## src/rtl/rom_stream_reader_if.sv

```systemverilog
// Stream-reader bundle: command, status, ROM port and output stream.
// No logic of its own; it carries the ROM address/data and the valid/ready stream.
// Back-pressure rides on OUT_READY; the ROM side has none.
interface rom_stream_reader_if #(
    parameter int AW = 14,
    parameter int DW = 24
);
    logic          START;
    logic [AW-1:0] BASE;
    logic [AW:0]   LEN;
    logic          BUSY;
    logic          DONE;
    logic [AW-1:0] ROM_A;
    logic          ROM_OE;
    logic [DW-1:0] ROM_Q;
    logic [DW-1:0] OUT_DATA;
    logic          OUT_VALID;
    logic          OUT_READY;
`ifdef ROM_RD_CHECKSUM_EN
    logic [DW-1:0] CHECKSUM;

    modport master (
        input  START, BASE, LEN, ROM_Q, OUT_READY,
        output BUSY, DONE, ROM_A, ROM_OE, OUT_DATA, OUT_VALID, CHECKSUM
    );
    modport slave (
        output START, BASE, LEN, ROM_Q, OUT_READY,
        input  BUSY, DONE, ROM_A, ROM_OE, OUT_DATA, OUT_VALID, CHECKSUM
    );
`else
    modport master (
        input  START, BASE, LEN, ROM_Q, OUT_READY,
        output BUSY, DONE, ROM_A, ROM_OE, OUT_DATA, OUT_VALID
    );
    modport slave (
        output START, BASE, LEN, ROM_Q, OUT_READY,
        input  BUSY, DONE, ROM_A, ROM_OE, OUT_DATA, OUT_VALID
    );
`endif
endinterface

```

## src/rtl/rom_stream_reader.sv

```systemverilog
// Walks a ROM address window and streams the words out in address order (optional ROM_RD_CHECKSUM_EN adds CHECKSUM).
// Latency: START edge to OUT_VALID is 2 cycles; one word per cycle when OUT_READY stays high.
// Back-pressure: issue stalls (ROM_A held) once FIFO words plus the in-flight read reach FIFO_DEPTH.
module rom_stream_reader #(
    parameter int AW         = 14,
    parameter int DW         = 24,
    parameter int FIFO_DEPTH = 4
) (
    input logic              CK,
    input logic              RST_N,
    rom_stream_reader_if.master bus
);
    localparam int PW = $clog2(FIFO_DEPTH);
    localparam int CW = PW + 1;

    typedef enum logic [1:0] {IDLE, RUN, DRAIN} state_t;

    state_t        state, state_nxt;
    logic [AW-1:0] addr;
    logic [AW:0]   remain;
    logic          inflight;
    logic          done_r;

    logic [DW-1:0] mem [FIFO_DEPTH];
    logic [PW-1:0] wr_ptr, rd_ptr;
    logic [CW-1:0] count;
    logic [CW-1:0] occupancy;

    logic accept, issue, done_set, push, pop;

    // A word reserves its FIFO slot from the cycle its address is issued.
    assign occupancy = count + CW'(inflight);
    assign push      = inflight;
    assign pop       = (count != '0) && bus.OUT_READY;

    // State register.
    always_ff @(posedge CK or negedge RST_N) begin
        if (!RST_N) state <= IDLE;
        else        state <= state_nxt;
    end

    // Next state, command acceptance, issue decision and completion.
    always_comb begin
        state_nxt = state;
        accept    = 1'b0;
        issue     = 1'b0;
        done_set  = 1'b0;
        case (state)
            IDLE: begin
                if (bus.START) begin
                    accept = 1'b1;
                    if (bus.LEN != '0) state_nxt = RUN;
                    else               done_set  = 1'b1;
                end
            end
            RUN: begin
                if (occupancy < CW'(FIFO_DEPTH)) begin
                    issue = 1'b1;
                    if (remain == (AW+1)'(1)) state_nxt = DRAIN;
                end
            end
            DRAIN: begin
                if (!inflight && count == '0) begin
                    state_nxt = IDLE;
                    done_set  = 1'b1;
                end
            end
            default: state_nxt = IDLE;
        endcase
    end

    // Address walker; addr wraps naturally at 2^AW.
    always_ff @(posedge CK or negedge RST_N) begin
        if (!RST_N) begin
            addr     <= '0;
            remain   <= '0;
            inflight <= 1'b0;
            done_r   <= 1'b0;
        end else begin
            if (accept) begin
                addr   <= bus.BASE;
                remain <= bus.LEN;
            end else if (issue) begin
                addr   <= addr + AW'(1);
                remain <= remain - (AW+1)'(1);
            end
            inflight <= issue;
            done_r   <= done_set;
        end
    end

    // FIFO pointers and occupancy; push and pop together leave count unchanged.
    always_ff @(posedge CK or negedge RST_N) begin
        if (!RST_N) begin
            wr_ptr <= '0;
            rd_ptr <= '0;
            count  <= '0;
        end else begin
            if (push) wr_ptr <= wr_ptr + PW'(1);
            if (pop)  rd_ptr <= rd_ptr + PW'(1);
            case ({push, pop})
                2'b10:   count <= count + CW'(1);
                2'b01:   count <= count - CW'(1);
                default: count <= count;
            endcase
        end
    end

    // FIFO storage; contents are meaningless until written, so no reset.
    always_ff @(posedge CK) begin
        if (push) mem[wr_ptr] <= bus.ROM_Q;
    end

`ifdef ROM_RD_CHECKSUM_EN
    logic [DW-1:0] cksum;

    // XOR of every popped word since the last accepted command.
    always_ff @(posedge CK or negedge RST_N) begin
        if (!RST_N)      cksum <= '0;
        else if (accept) cksum <= '0;
        else if (pop)    cksum <= cksum ^ mem[rd_ptr];
    end

    assign bus.CHECKSUM = cksum;
`endif

    assign bus.BUSY      = (state != IDLE);
    assign bus.ROM_OE    = (state != IDLE);
    assign bus.DONE      = done_r;
    assign bus.ROM_A     = addr;
    assign bus.OUT_VALID = (count != '0);
    assign bus.OUT_DATA  = (count != '0) ? mem[rd_ptr] : '0;

endmodule

```

## src/flat_wrapper.sv

```systemverilog
// flat-port wrapper written by rule: the top's interface ports become plain ports
module rom_stream_reader_flat 
#(
    parameter int AW         = 14,
    parameter int DW         = 24,
    parameter int FIFO_DEPTH = 4
)
  (CK, RST_N, bus_START, bus_BASE, bus_LEN, bus_ROM_Q, bus_OUT_READY, bus_BUSY, bus_DONE, bus_ROM_A, bus_ROM_OE, bus_OUT_DATA, bus_OUT_VALID);
  rom_stream_reader_if #(.AW(AW), .DW(DW)) bus_i ();
  input logic CK;
  input logic RST_N;
  input wire logic [$bits(bus_i.START)-1:0] bus_START;
  input wire logic [$bits(bus_i.BASE)-1:0] bus_BASE;
  input wire logic [$bits(bus_i.LEN)-1:0] bus_LEN;
  input wire logic [$bits(bus_i.ROM_Q)-1:0] bus_ROM_Q;
  input wire logic [$bits(bus_i.OUT_READY)-1:0] bus_OUT_READY;
  output wire logic [$bits(bus_i.BUSY)-1:0] bus_BUSY;
  output wire logic [$bits(bus_i.DONE)-1:0] bus_DONE;
  output wire logic [$bits(bus_i.ROM_A)-1:0] bus_ROM_A;
  output wire logic [$bits(bus_i.ROM_OE)-1:0] bus_ROM_OE;
  output wire logic [$bits(bus_i.OUT_DATA)-1:0] bus_OUT_DATA;
  output wire logic [$bits(bus_i.OUT_VALID)-1:0] bus_OUT_VALID;
  assign bus_i.START = bus_START;
  assign bus_i.BASE = bus_BASE;
  assign bus_i.LEN = bus_LEN;
  assign bus_i.ROM_Q = bus_ROM_Q;
  assign bus_i.OUT_READY = bus_OUT_READY;
  assign bus_BUSY = bus_i.BUSY;
  assign bus_DONE = bus_i.DONE;
  assign bus_ROM_A = bus_i.ROM_A;
  assign bus_ROM_OE = bus_i.ROM_OE;
  assign bus_OUT_DATA = bus_i.OUT_DATA;
  assign bus_OUT_VALID = bus_i.OUT_VALID;
  rom_stream_reader #(.AW(AW), .DW(DW), .FIFO_DEPTH(FIFO_DEPTH)) u_core (.CK(CK), .RST_N(RST_N), .bus(bus_i));
endmodule
```

## config.mk

```make
export PLATFORM = asap7
export DESIGN_NAME = rom_stream_reader_flat
export DESIGN_NICKNAME = d
export VERILOG_FILES = /design/src/rtl/rom_stream_reader_if.sv /design/src/rtl/rom_stream_reader.sv /design/src/flat_wrapper.sv
export SDC_FILE = /design/constraint.sdc
export NUM_CORES = 1
export LEC_CHECK = 0
export BUFFER_PORTS_ARGS = -buffer_cell BUFx2_ASAP7_75t_R
export CORE_AREA = 1 1 15.9 16.1
export CORNER = TC
export CTS_CLUSTER_DIAMETER = 20
export DETAILED_ROUTE_END_ITERATION = 10
export DIE_AREA = 0 0 16.9 17.1
export PLACE_DENSITY = 0.69
export SLEW_MARGIN = 20
export SYNTH_ARGS = -nofsm -noshare
export SYNTH_HDL_FRONTEND = slang
export SYNTH_SLANG_ARGS = --single-unit
```

## constraint.sdc

```tcl
# times in ps, capacitances in fF
create_clock -name CK -period 300 [get_ports CK]
set_clock_uncertainty 20 [all_clocks]
set_input_delay 45 -clock CK [delete_from_list [all_inputs] [get_ports CK]]
set_output_delay 45 -clock CK [all_outputs]
set_load 5 [all_outputs]
```

## asap7_excerpts/config.mk

```make
# From asap7/config.mk (excerpt)
# The design's config.mk overrides what is set with ?=.
export DONT_USE_CELLS          = *x1p*_ASAP7* *xp*_ASAP7*
export DONT_USE_CELLS          += SDF* ICG*
export MIN_ROUTING_LAYER       ?= M2
export MIN_CLK_ROUTING_LAYER   ?= M4
export MAX_ROUTING_LAYER       ?= M7
```

## asap7_excerpts/tech.lef

```lef
# From asap7/lef/asap7_tech_1x_201209.lef (excerpt)
LAYER M1
  TYPE ROUTING ;
  DIRECTION VERTICAL ;
  PITCH 0.036 ;
  WIDTH 0.018 ;
END M1
LAYER M2
  TYPE ROUTING ;
  DIRECTION HORIZONTAL ;
  WIDTH 0.018 ;
  PITCH 0.045 0.036 ;
END M2
LAYER M3
  TYPE ROUTING ;
  DIRECTION VERTICAL ;
  PITCH 0.036 ;
  WIDTH 0.018 ;
END M3
LAYER M4
  TYPE ROUTING ;
  DIRECTION HORIZONTAL ;
  PITCH 0.048 ;
  WIDTH 0.024 ;
END M4
LAYER M5
  TYPE ROUTING ;
  DIRECTION VERTICAL ;
  PITCH 0.048 ;
  WIDTH 0.024 ;
END M5
LAYER M6
  TYPE ROUTING ;
  DIRECTION HORIZONTAL ;
  PITCH 0.064 ;
  WIDTH 0.032 ;
END M6
LAYER M7
  TYPE ROUTING ;
  DIRECTION VERTICAL ;
  PITCH 0.064 ;
  WIDTH 0.032 ;
  TYPE ROUTING ;
  DIRECTION VERTICAL ;
END M7
# From asap7/lef/asap7sc7p5t_28_R_1x_220121a.lef (excerpt)
SITE asap7sc7p5t
  CLASS CORE ;
  SIZE 0.054 BY 0.270 ;
END asap7sc7p5t
```

## asap7_excerpts/setRC.tcl

```tcl
# From asap7/setRC.tcl (excerpt)
# kohm/um and fF/um, for estimates until the routed wires are extracted.
set_layer_rc -layer M2 -resistance 4.62311E-02 -capacitance 1.84542E-01
set_layer_rc -layer M3 -resistance 3.63251E-02 -capacitance 1.53955E-01
set_layer_rc -layer M4 -resistance 2.03083E-02 -capacitance 1.89434E-01
set_layer_rc -layer M5 -resistance 1.93005E-02 -capacitance 1.71593E-01
set_layer_rc -layer M6 -resistance 1.18619E-02 -capacitance 1.76146E-01
set_layer_rc -layer M7 -resistance 1.25311E-02 -capacitance 1.47030E-01
set_wire_rc -signal -resistance 3.23151E-02 -capacitance 1.73323E-01
set_wire_rc -clock -resistance 5.13971E-02 -capacitance 1.44549E-01
```

## asap7_excerpts/cells.lib

```liberty
/* Parts of the Liberty data used for synthesis and timing (excerpt, values as in the source). It
   holds, for a selection of cell families, the type with the most instances after synthesis of run
   1. Some cells of the worst setup path after synthesis of run 1 are included. Some of that path's
   arcs have their delay table, with only the index points near the path's slews and loads. Where
   several tables fit an arc's edges, the slowest sets its delay; tables that set no delay on this
   path are left out. Units and nominal conditions, the same in each file, are given once.
   Everything else is left out. */
/* asap7/lib/NLDM/asap7sc7p5t_AO_RVT_TT_nldm_211120.lib.gz */
library (asap7sc7p5t_AO_RVT_TT_nldm_211120) {
  delay_model : table_lookup;
  capacitive_load_unit (1,ff);
  leakage_power_unit : "1pW";
  time_unit : "1ps";
  voltage_unit : "1V";
  input_threshold_pct_fall : 50;
  input_threshold_pct_rise : 50;
  nom_temperature : 25;
  nom_voltage : 0.7;
  output_threshold_pct_fall : 50;
  output_threshold_pct_rise : 50;
  slew_lower_threshold_pct_fall : 10;
  slew_lower_threshold_pct_rise : 10;
  slew_upper_threshold_pct_fall : 90;
  slew_upper_threshold_pct_rise : 90;
  operating_conditions (PVT_0P7V_25C) {
    process : 1;
    temperature : 25;
    voltage : 0.7;
  }
  lu_table_template (delay_template_7x7_x1) {
    variable_1 : input_net_transition;
    variable_2 : total_output_net_capacitance;
  }
  cell (AO21x1_ASAP7_75t_R) {
    area : 0.08748;
    leakage_power () {
      value : 121.333;
    }
    pin (Y) {
      direction : output;
      function : "(A1 * A2) + (B)";
    }
    pin (A1) {
      direction : input;
      capacitance : 0.556025;
    }
    pin (A2) {
      direction : input;
      capacitance : 0.57002;
    }
    pin (B) {
      direction : input;
      capacitance : 0.570737;
    }
  }
  cell (AO32x1_ASAP7_75t_R) {
    area : 0.11664;
    pin (Y) {
      direction : output;
      function : "(A1 * A2 * A3) + (B1 * B2)";
      timing () {
        related_pin : "A3";
        timing_sense : positive_unate;
        timing_type : combinational;
        when : "(A1 * A2 * B1 * !B2)";
        cell_fall (delay_template_7x7_x1) {
          index_1 ("10, 20");
          index_2 ("0.72, 1.44");
          values ( \
            "31.2542, 34.6926", \
            "33.9202, 37.3671" \
          );
        }
      }
    }
    pin (A1) {
      direction : input;
      capacitance : 0.502399;
    }
    pin (A2) {
      direction : input;
      capacitance : 0.416872;
    }
    pin (A3) {
      direction : input;
      capacitance : 0.465327;
    }
    pin (B1) {
      direction : input;
      capacitance : 0.443051;
    }
    pin (B2) {
      direction : input;
      capacitance : 0.401133;
    }
  }
}
/* asap7/lib/NLDM/asap7sc7p5t_INVBUF_RVT_TT_nldm_220122.lib.gz */
library (asap7sc7p5t_INVBUF_RVT_TT_nldm_211120) {
  lu_table_template (delay_template_7x7_x1) {
    variable_1 : input_net_transition;
    variable_2 : total_output_net_capacitance;
  }
  cell (BUFx6f_ASAP7_75t_R) {
    area : 0.1458;
    pin (Y) {
      direction : output;
      function : "A";
      timing () {
        related_pin : "A";
        timing_sense : positive_unate;
        timing_type : combinational;
        cell_fall (delay_template_7x7_x1) {
          index_1 ("10, 20, 40");
          index_2 ("2.88, 5.76, 11.52");
          values ( \
            "17.6858, 19.9362, 23.7036", \
            "21.2604, 23.4789, 27.2467", \
            "27.2737, 29.6023, 33.501" \
          );
        }
      }
    }
    pin (A) {
      direction : input;
      capacitance : 1.20287;
    }
  }
  cell (INVx1_ASAP7_75t_R) {
    area : 0.04374;
    leakage_power () {
      value : 51.1588;
    }
    pin (Y) {
      direction : output;
      function : "!A";
    }
    pin (A) {
      direction : input;
      capacitance : 0.619928;
    }
  }
}
/* asap7/lib/NLDM/asap7sc7p5t_SEQ_RVT_TT_nldm_220123.lib */
library (asap7sc7p5t_SEQ_RVT_TT_nldm_220123) {
  cell (DFFHQNx1_ASAP7_75t_R) {
    area : 0.2916;
    leakage_power () {
      value : 229.737;
    }
    pin (QN) {
      direction : output;
      function : "IQN";
    }
    pin (CLK) {
      direction : input;
      capacitance : 0.474736;
    }
    pin (D) {
      direction : input;
      capacitance : 0.558822;
    }
    ff (IQN,IQNN) {
      clocked_on : "CLK";
      next_state : "!D";
    }
  }
}
/* asap7/lib/NLDM/asap7sc7p5t_SIMPLE_RVT_TT_nldm_211120.lib.gz */
library (asap7sc7p5t_SIMPLE_RVT_TT_nldm_211120) {
  lu_table_template (delay_template_7x7_x1) {
    variable_1 : input_net_transition;
    variable_2 : total_output_net_capacitance;
  }
  cell (NAND2x2_ASAP7_75t_R) {
    area : 0.1458;
    pin (Y) {
      direction : output;
      function : "(!A) + (!B)";
      timing () {
        related_pin : "B";
        timing_sense : negative_unate;
        timing_type : combinational;
        cell_rise (delay_template_7x7_x1) {
          index_1 ("10, 20, 40, 80");
          index_2 ("1.44, 2.88, 5.76, 11.52");
          values ( \
            "10.295, 13.3457, 19.2224, 30.8196", \
            "13.4508, 16.9193, 22.8014, 34.3481", \
            "17.9853, 22.6464, 30.0821, 42.0118", \
            "24.4276, 30.8978, 40.9095, 56.0028" \
          );
        }
      }
    }
    pin (A) {
      direction : input;
      capacitance : 1.92205;
    }
    pin (B) {
      direction : input;
      capacitance : 2.03952;
    }
  }
  cell (NOR2x1_ASAP7_75t_R) {
    area : 0.08748;
    leakage_power () {
      value : 82.0628;
    }
    pin (Y) {
      direction : output;
      function : "(!A * !B)";
    }
    pin (A) {
      direction : input;
      capacitance : 1.00136;
    }
    pin (B) {
      direction : input;
      capacitance : 1.01718;
    }
  }
  cell (XNOR2x1_ASAP7_75t_R) {
    area : 0.17496;
    pin (Y) {
      direction : output;
      function : "(A * B) + (!A * !B)";
      timing () {
        related_pin : "B";
        timing_sense : positive_unate;
        timing_type : combinational;
        when : "A";
        cell_fall (delay_template_7x7_x1) {
          index_1 ("20, 40");
          index_2 ("2.88, 5.76");
          values ( \
            "29.5674, 38.0097", \
            "35.5032, 43.9435" \
          );
        }
      }
    }
    pin (A) {
      direction : input;
      capacitance : 1.51956;
    }
    pin (B) {
      direction : input;
      capacitance : 1.51635;
    }
  }
}
```

== Use of the excerpt's cells after synthesis of run 1 ==
{| class="wikitable"
|+ Cells by type
! library cell !! count !! area of all instances (um^2)
|-
| AO21x1 || 122 || 10.673
|-
| NOR2x1 || 105 || 9.185
|-
| DFFHQNx1 || 96 || 27.994
|-
| INVx1 || 87 || 3.805
|-
| AO32x1 || 8 || 0.933
|-
| BUFx6f || 3 || 0.437
|-
| XNOR2x1 || 1 || 0.175
|-
| NAND2x2 || 1 || 0.146
|-
| other types (31) || 335 || 45.008
|-
| total || 758 || 98.357
|}

== Cell delays on the worst setup path before layout of run 1 ==
OpenSTA, ideal clock, no wires.

* Path kind: reg-to-reg
* Launch clock arrival: 0.0 ps

{| class="wikitable"
|+ Arc by arc
! library cell !! pins !! transitions !! input slew (ps) !! load capacitance (fF) !! arc delay (ps) !! arrival at the output (ps)
|-
| DFFASRHQNx1 || CLK -> QN || rise -> fall || 0.0 || 1.20 || 54.5 || 54.5
|-
| BUFx6f || A -> Y || fall -> fall || 25.6 || 5.53 || 25.0 || 79.5
|-
| OR3x1 || B -> Y || fall -> fall || 11.4 || 2.35 || 36.2 || 115.8
|-
| XNOR2x1 || B -> Y || fall -> fall || 23.1 || 3.70 || 32.9 || 148.7
|-
| NAND2x2 || B -> Y || fall -> rise || 33.4 || 3.99 || 23.4 || 172.1
|-
| INVx3 || A -> Y || rise -> fall || 26.9 || 5.63 || 16.5 || 188.6
|-
| BUFx6f || A -> Y || fall -> fall || 18.7 || 6.76 || 23.7 || 212.2
|-
| AO32x1 || A3 -> Y || fall -> fall || 12.5 || 1.13 || 33.9 || 246.1
|-
| AOI21x1 || B -> Y || fall -> rise || 14.6 || 0.56 || 12.5 || 258.6
|}

* Arrival time: 258.6 ps
* Data required time: 253.8 ps
* Path slack: -4.8 ps

==> qor.csv, run 1 <==
metric,value,unit
status,"complete, but fails checks",
violations,setup timing,
drt-pass1-iter-count,4,
crit_fanout,8,
drt_iter0_drc,168,
critPathLaunchType,flop,
synth_cells,758,
period_needed,366.0,ps
cp_top_family,buffers and inverters,
vdd_drop_max,8.213,mV
gr-usage-m3,0.1786,
final_cell_area,133.6,µm²
clockBufferDepth,2,
wl,2.116,mm
ys_warn_count,1,
drc,0,
most-common-layout-cells,"228 x BUFx2, 122 x AO21x1, 105 x NOR2x1, 96 x DFFHQNx1, 84 x INVx1",
gr-usage-m2,0.2000,
slowest_stage,DFFASRHQNx1,
period_share,1.220,
final_common_cell,BUFx2,
synth_area_leader_cell,DFFHQNx1,
via_per_inst,6.543,
synth_area_leaders,"DFFHQNx1 28%, DFFASRHQNx1 15%, AO21x1 11%",
gr-total-overflow,0,
clkTransAtPathRegs,17,ps
die_area,289.0,µm²
setup_viol,25,
powerDensity,29700,mW/mm²
synth.avg_cell_area,0.1298,µm²
start_util,0.4460,
clock-sinks,136,
cts_htree_levels,4,
crit_type,reg2out,
io_buffers,98,
grt_pass1_wl,3.355,mm
slew_headroom,0.4152,
synth_cell_type_count,39,
rsz0062_at_grt,true,
worst_pin_slew,187.1,ps
core_area,220.5,µm²
setup.worst_path.end_class,primary output,
antenna_left,0,
cap_violations,0,
placedInstanceArea,110.5,µm²
crit_chain,BUFx3 -> INVx3 -> OR3x2 -> BUFx6f -> BUFx12f -> OA21x2 -> BUFx6f,
ios,99,
avgRoutedWirePerCell,1.768,µm
ys_seq_elements,136,
arrival,301,ps
stdcell_count,1197,
fp-row-count,55,
drv_slew,0,
dp.cells,992,
clk_latency,84,ps
drive_gt1_frac,0.4278,
path_buf_inv,5,
grt_max_degree,41,
worst_slack,-66.04,ps
cp.required,235,ps
hold_class,in2async,
hold_violations,0,
num_antenna_cells,0,
fin_nets,1131,
r2r_slack,7,ps
busiest_layer,M2,
hpwl,1.289,mm
yosysSeqAreaShare,0.4388,
via_count,7832,
syn_area,98.36,µm²
yosysTopAreaCellShare,0.2846,
die_x,16.90,µm
area_delta_synth_final,35.87,%
grt_util_all_layers,0.08853,
cts_tree,built,
place_congestion,0.5545,
crit_top_cell,BUFx6f,
grt_pass1_vias,7189,
cts_root_buffer,BUFx4,
tns,-1567,ps
cellLeakagePower,0.1121,µW
use_m4,0.02620,
cts_buffers,17,
fmax,2.732,GHz
dieHeight,17.10,µm
critical_path.max_stage_delay,60,ps
-- metrics by stage --
stage / util / worst slack [ps] / hold slack [ps] / total power (µW)
3_5_place_dp: 0.5012 / 10.43 / 48.14 / 3041
2_1_floorplan: - / -2.925 / 3.837 / 2717
4_1_cts: 0.6005 / -65.65 / 0.02313 / 3956
5_1_grt: 0.6060 / -76.47 / 0.7926 / 4100
6_report: 0.6060 / -66.04 / 1.966 / 3969
3_3_place_gp: 0.5012 / 12.95 / 48.62 / 3032
-- worst paths after layout --
path | depth (start not counted) | startpoint | to
worst max register to register | 5 | u_core.bus.ROM_A[3] | u_core.bus.ROM_A[13]
max in group asynchronous | 3 | RST_N | u_core.remain[3]
worst min register to register | 2 | u_core.mem[0][2] | u_core.mem[0][2]
min in group CK | 4 | bus_LEN[14] | u_core.remain[14]
worst max-delay path | 7 | u_core.count[1] | bus_OUT_DATA[0]
worst min-delay path | 3 | RST_N | u_core.bus.ROM_A[2]
-- power breakdown --
group | internal [µW] | leakage, µW | switching [µW]
Combinational | 1160 | 0.0749 | 1050
Sequential | 976 | 0.0288 | 191
Clock | 335 | 0.00845 | 262
-- state kept, by name, indices dropped and copies added, names as in the netlist --
| signal | count |
|---|---|
| u_core.mem | 96 |
| u_core.state | 2 |
| u_core.inflight | 1 |
| u_core.count | 3 |
| u_core.bus.ROM_A | 14 |
| u_core.bus.DONE | 1 |
| u_core.wr_ptr | 2 |
| u_core.remain | 15 |
| u_core.rd_ptr | 2 |
-- logic make-up after synthesis --
group	count (synthesis)	synth area share
and+or+nand+nor	232	0.2127
buffers and inverters	140	0.08079
xor gates and xnor gates	13	0.02135
AOI/OAI and AO/OA	236	0.2459
DFF	136	0.4388
other	1	0.0004447
-- worst min-delay path, cell delays in order --
cell and delay [ps]:
BUFx2 13, BUFx2 16, BUFx2 74
-- what timing repair did --
| action | 4_1_cts | 5_1_grt |
|---|---|---|
| setup endpoints to repair | 25 | 45 |
| endpoints found under the hold margin | 169 | 17 |
| pin swaps | 1 | 2 |
| setup buffers | 10 | 4 |
| hold buffers | 148 | 10 |
| gates resized for setup | 93 | 7 |
| gates cloned | 2 | 0 |
-- synth_stat cells (all sizes together) --
cell         n
AOI22        1
INV         88
OA22         1
AND3        16
DFFHQN      96
DFFASRHQN   40
AO221        6
OA222        3
AOI211       2
AND2        11
OA33         1
AO22         1
AO21       122
OAI22        2
NAND3        1
OAI21        4
XNOR2       12
OR2          7
OA211       51
NAND2       56
AO32         8
AND5         5
NOR2       105
XOR2         1
OA21        29
AOI21        5
AND4         8
OR5          3
OR4         10
OR3         10
BUF         52
TIEHI        1
-- final cells by class --
| type | count | area (µm²) |
|---|---|---|
| Fill cell | 1091 | 86.88 |
| Clock inverter | 12 | 2.610 |
| Clock buffer | 20 | 4.359 |
| Timing Repair Buffer | 310 | 27.32 |
| Inverter | 88 | 3.951 |
| Multi-Input combinational cell | 481 | 47.28 |
| Tie cell | 40 | 1.750 |
| Tap cell | 110 | 3.208 |
| Sequential cell | 136 | 43.16 |
-- per-layer routing --
layer	up-vias	wire length, µm
M1	3155	-
M2	4186	809
M3	410	1057
M4	81	178
M5	0	70
M6	0	0
M7	-	0
(Power assumes the default switching activity.)
==> run 2: changes to the inputs <==
--- a/config.mk
+++ b/config.mk
@@ -5,13 +5,16 @@
 export SDC_FILE = /design/constraint.sdc
 export NUM_CORES = 1
 export LEC_CHECK = 0
+export ABC_AREA = 1
 export BUFFER_PORTS_ARGS = -buffer_cell BUFx2_ASAP7_75t_R
-export CORE_AREA = 1 1 15.9 16.1
+export CORE_AREA = 1 1 16.3 16.5
 export CORNER = TC
 export CTS_CLUSTER_DIAMETER = 20
 export DETAILED_ROUTE_END_ITERATION = 10
-export DIE_AREA = 0 0 16.9 17.1
+export DIE_AREA = 0 0 17.3 17.5
+export GPL_TIMING_DRIVEN = 0
 export PLACE_DENSITY = 0.69
+export SKIP_CTS_REPAIR_TIMING = 1
 export SLEW_MARGIN = 20
 export SYNTH_ARGS = -nofsm -noshare
 export SYNTH_HDL_FRONTEND = slang
==> run 2 against run 1 <==
The flow still finishes with violations (setup timing). Fmax up 0.18%. Critical path depth down 1. Non-clock buffer count increased by 9. Global-route usage down 0.18 points. Total power increased by 2.8%. Utilization fell by 1.7 points. Sequential share of layout area decreased by 1.0 points. First-iteration DRC count fell by 16%. Critical endpoint is now bus_OUT_DATA[5]. Largest cell class unchanged. Largest power group unchanged.
==> qor.csv, run 2 <==
metric,value,unit
place_congestion,0.5523,
synth_area_leaders,"DFFHQNx1 27%, AO21x1 15%, DFFASRHQNx1 15%",
crit_chain,INVx2 -> BUFx4f -> AO21x1 -> AO21x1 -> AOI21x1 -> BUFx3,
yosysSeqAreaShare,0.4159,
critical_path.max_stage_delay,75,ps
period_share,1.218,
start_util,0.4428,
slowest_stage,DFFASRHQNx1,
final_common_cell,BUFx2,
cts_buffers,17,
rsz0062_at_grt,true,
antenna_left,0,
die_x,17.30,µm
dieHeight,17.50,µm
clockBufferDepth,2,
worst_pin_slew,149.0,ps
clk_latency,86,ps
num_antenna_cells,0,
via_per_inst,6.506,
hold_violations,0,
ios,99,
drive_gt1_frac,0.3952,
io_buffers,98,
synth_flop_cell,DFFHQNx1,
comb_power_share,0.560,
fp-row-count,57,
yosysMostFrequentCell,AO21x1,
reg2reg_depth,11,
gr-total-overflow,0,
hold_class,in2reg,
violations,setup timing,
cts_root_buffer,BUFx4,
area_delta_synth_final,32.99,%
drv_slew,0,
syn_area,103.8,µm²
grt_max_degree,41,
p_sw_frac,0.3945,
hold-path-cell-count,5,
grt_pass1_wl,3.346,mm
wl,2.311,mm
drt_iter0_drc,141,
grt_pass1_vias,6776,
fmax,2.737,GHz
period_needed,365.4,ps
preCtsSetupSlack,-29.27,ps
core_area,234.4,µm²
report.power.total,4080,µW
most-common-layout-cells,"226 x BUFx2, 183 x AO21x1, 112 x NOR2x1, 96 x DFFHQNx1, 70 x NAND2x1",
clkTransAtPathRegs,16,ps
fin_nets,1170,
critPathLaunchType,flop,
vdd_drop_max,12.81,mV
powerDensity,29560,mW/mm²
regMostFlops,u_core.mem,
worst_slack,-65.36,ps
cts_htree_levels,4,
arrival,300,ps
switchingPower,1610,µW
drt-pass1-iter-count,3,
via_count,8068,
crit_type,reg2out,
cp.required,235,ps
p_clk_frac,0.154,
ys_seq_elements,136,
yosysTopAreaCellShare,0.2698,
cellLeakagePower,0.1174,µW
status,"complete, but fails checks",
synth_commonest_cells,"183 x AO21x1, 115 x NOR2x1, 96 x DFFHQNx1, 71 x NAND2x1, 47 x AOI21x1",
clock-sinks,136,
synth_cell_type_count,31,
largest_register_ffs,96,
pwr-share-seq,0.286,
crit_fanout,5,
crit_top_cell,AO21x1,
synth_area_leader_cell,DFFHQNx1,
setup_viol,41,
hpwl,1.563,mm
setup.worst_path.end_class,primary output,
grt_util_all_layers,0.08669,
slew_headroom,0.5343,
ys_warn_count,1,
die_area,302.8,µm²
synth_cells,782,
avgRoutedWirePerCell,1.864,µm
async_flop_share,0.2941,
drc,0,
cts_tree,built,
p_int,2470,µW
synth.avg_cell_area,0.1327,µm²
cap_violations,0,
[run 2: changes by cell type after synthesis, moves of 10 or more]
cell	delta
NAND2x1	+16
AOI21x1	+42
BUFx2	-12
AO21x1	+61
NOR2x1	+10
OAI21x1	+28
XOR2x2	+14
OA211x2	-51
INVx1	-52
[run 2: cell type report]
cell class                 count  area, µm²
fill                        1204      96.36
multi-input combinational    555      54.63
sequential                   136      43.16
timing repair buffer         273      21.55
clock buffer                  27      5.686
buffer                        46      5.030
tap                          114      3.324
inverter                      44      2.202
tie                           40      1.750
clock inverter                 5     0.6707
[run 2: critical path, delay by kind of cell, from the launching register on]
kind            cells  cell delay (ps)
buf+inv             3               80
compound gates      3               61
flops               1               75
[run 2: power by group through the flow]
stage / clock (µW) / sequential, µW / combinational (µW)
6_report: 628 / 1160 / 2290
5_1_grt: 649 / 1180 / 2380
4_1_cts: 631 / 1170 / 1970
3_5_place_dp: 0 / 1190 / 1970
3_3_place_gp: 0 / 1190 / 1950
2_1_floorplan: 0 / 1170 / 1650
[run 2: path summary, 6_finish.rpt]
kind,from,to,slack (ps)
min reg2reg,u_core.remain[7],u_core.remain[7],39
min,bus_LEN[2],u_core.bus.DONE,2
max reg2reg,u_core.count[0],u_core.bus.ROM_A[0],-17
max,u_core.rd_ptr[1],bus_OUT_DATA[5],-65
max in group asynchronous,RST_N,u_core.remain[10],192
min in group asynchronous,RST_N,u_core.inflight,3
[run 2: kinds of logic after synthesis]
family,after synthesis,synth area share
AOI/OAI and AO/OA,295,0.2786
buffers and inverters,90,0.06000
DFF,136,0.4159
xor gates and xnor gates,18,0.02782
other,1,0.0004215
and+or+nand+nor,242,0.2172
[run 2: stage by stage]
step | hold slack, ps | instances | util | cell area (µm²) | TNS (ps)
finish | 1.997 | 1240 | 0.5888 | 138.0 | -1687
global route | -0.9761 | 1240 | 0.5888 | 138.0 | -2088
CTS | -40.73 | 1065 | 0.5218 | 122.3 | -2935
detailed placement | 40.42 | 1033 | 0.4947 | 115.9 | -667.8
global placement | 39.17 | 1033 | 0.4947 | 115.9 | -623.1
floorplan | 3.837 | 821 | - | 105.5 | 0
[run 2: routing by layer]
metal / vias to the layer above / routed length, µm / track usage
M7: - / 0 / 0
M6: 0 / 0 / 0
M5: 0 / 56 / 0.02495
M4: 73 / 208 / 0.02386
M3: 424 / 1090 / 0.1625
M2: 4355 / 956 / 0.2141
M1: 3216 / - / -
==> run 3: changes to the inputs <==
--- a/config.mk
+++ b/config.mk
@@ -14,6 +14,7 @@
 export DIE_AREA = 0 0 17.3 17.5
 export GPL_TIMING_DRIVEN = 0
 export PLACE_DENSITY = 0.69
+export RECOVER_POWER = 100
 export SKIP_CTS_REPAIR_TIMING = 1
 export SLEW_MARGIN = 20
 export SYNTH_ARGS = -nofsm -noshare
==> run 3 against run 2 <==
The flow still finishes with violations (setup timing). Fmax about the same. Non-clock buffer count unchanged. Die area unchanged. Largest cell class unchanged. Largest power group unchanged.
==> qor.csv, run 3 (synthesis gave the netlist of run 2 again) <==
metric,value,unit
via_count,8075,
drt_iter0_drc,140,
avgRoutedWirePerCell,1.863,µm
wl_m4,207,µm
vdd_drop_max,12.81,mV
powerDensity,29540,mW/mm²
reg2reg_depth,11,
crit_end,bus_OUT_DATA[5],
cap_violations,0,
cp.required,235,ps
crit_cells,6,
die_area,302.8,µm²
num_antenna_cells,0,
regMostFlops,u_core.mem,
startpoint,u_core.rd_ptr[1],
start_util,0.4428,
fin_util,0.5880,
cts_htree_levels,4,
violations,setup timing,
place_congestion,0.5523,
cp_top_family,buffers and inverters,
clock-sinks,136,
most-common-layout-cells,"227 x BUFx2, 183 x AO21x1, 112 x NOR2x1, 96 x DFFHQNx1, 70 x NAND2x1",
largest_register_ffs,96,
period_share,1.218,
worst_pin_slew,149.0,ps
drv_slew,0,
preCtsSetupSlack,-29.27,ps
final_common_cell,BUFx2,
r2r_slack,-18,ps
cts_tree,built,
placedInstanceArea,115.9,µm²
nFillCells,1207,
wl_m2,956,µm
regArea,43.16,µm²
slew_headroom,0.5343,
grt_pass1_vias,6776,
slowest_stage,DFFASRHQNx1,
crit_chain,INVx2 -> BUFx4f -> AO21x1 -> AO21x1 -> AOI21x1 -> BUFx3,
ios,99,
setup_viol,43,
gr-total-overflow,0,
tns,-1694,ps
fin_nets,1170,
clockBufferDepth,2,
antenna_left,0,
path_buf_inv,3,
drc,0,
status,"complete, but fails checks",
crit_type,reg2out,
clk_latency,86,ps
arrival,300,ps
critPathLaunchType,flop,
grt_pass1_wl,3.346,mm
dr_wl_m3,1.090,mm
fp-row-count,57,
crit_top_cell,AO21x1,
crit_fanout,5,
clkTransAtPathRegs,16,ps
die_x,17.30,µm
io_buffers,98,
grt_max_degree,41,
final_cell_area,137.8,µm²
area_delta_synth_final,32.81,%
core_area,234.4,µm²
wl,2.310,mm
dieHeight,17.50,µm
drt-pass1-iter-count,3,
worst_slack,-65.34,ps
cts_buffers,17,
r2r_end,u_core.bus.ROM_A[0],
drive_gt1_frac,0.3952,
reg2reg_from,u_core.count[0],
setup.worst_path.end_class,primary output,
hpwl,1.563,mm
hold_violations,0,
rsz0062_at_grt,true,
grt_util_all_layers,0.08669,
cts_root_buffer,BUFx4,
fmax,2.737,GHz
cellLeakagePower,0.1171,µW
multi_input_area,54.63,µm²
critical_path.max_stage_delay,75,ps
via_per_inst,6.512,
period_needed,365.3,ps
hold_class,in2reg,
[run 3: cell count changes in the layout (fill, tap and decap cells not counted)]
| cell | before | now |
|---|---|---|
| BUFx2 | 226 | 227 |
| BUFx12f | 2 | 1 |
[run 3: how the worst min path moves through the flow]
stage,from,to,cells after the start
2_1_floorplan,RST_N,u_core.bus.DONE,0
3_3_place_gp,u_core.remain[7],u_core.remain[7],1
3_5_place_dp,u_core.remain[7],u_core.remain[7],1
4_1_cts,bus_BASE[2],u_core.bus.ROM_A[2],3
5_1_grt,bus_BASE[12],u_core.bus.ROM_A[12],5
6_report,bus_LEN[2],u_core.bus.DONE,5
[run 3: worst register-to-register path: stages (launching register included)]
cell and delay, ps:
DFFASRHQNx1 71, BUFx3 30, BUFx6f 18, NOR2x2 18, NAND2x1 14, NOR2x1 17
OAI21x1 26, NAND2x2 27, BUFx6f 23, BUFx3 17, NAND2x1 10, OAI21x1 8
[run 3: per-stage QoR]
step | total power (µW) | instances | hold WS (ps)
5_1_grt | 4199 | 1240 | -0.9761
2_1_floorplan | 2823 | 821 | 3.837
3_3_place_gp | 3142 | 1033 | 39.17
3_5_place_dp | 3156 | 1033 | 40.42
6_report | 4071 | 1240 | 2.019
4_1_cts | 3777 | 1065 | -40.73
[run 3: where the power goes]
part	total, µW	internal (µW)	switching, µW
Sequential	1160	967	197
Clock	628	402	226
Combinational	2280	1090	1190
[run 3: cell type report]
| cell class | instances | area share |
|---|---|---|
| plain buffers | 46 | 0.03512 |
| clock buffers | 27 | 0.04126 |
| clock inverters | 5 | 0.004867 |
| inverters | 44 | 0.01598 |
| multi-input cells | 555 | 0.3964 |
| flip-flops and latches | 136 | 0.3132 |
| well taps | 114 | 0.02412 |
| tie cells | 40 | 0.01270 |
| repair buffers | 273 | 0.1564 |
[run 3: metal layers]
| metal | vias to the layer above | global-route usage | share of wire |
|---|---|---|---|
| M4 | 73 | 0.02386 | 0.090 |
| M5 | 0 | 0.02495 | 0.024 |
| M3 | 422 | 0.1625 | 0.47 |
| M2 | 4364 | 0.2141 | 0.41 |
| M7 | - | 0 | 0 |
| M1 | 3216 | - | - |
| M6 | 0 | 0 | 0 |
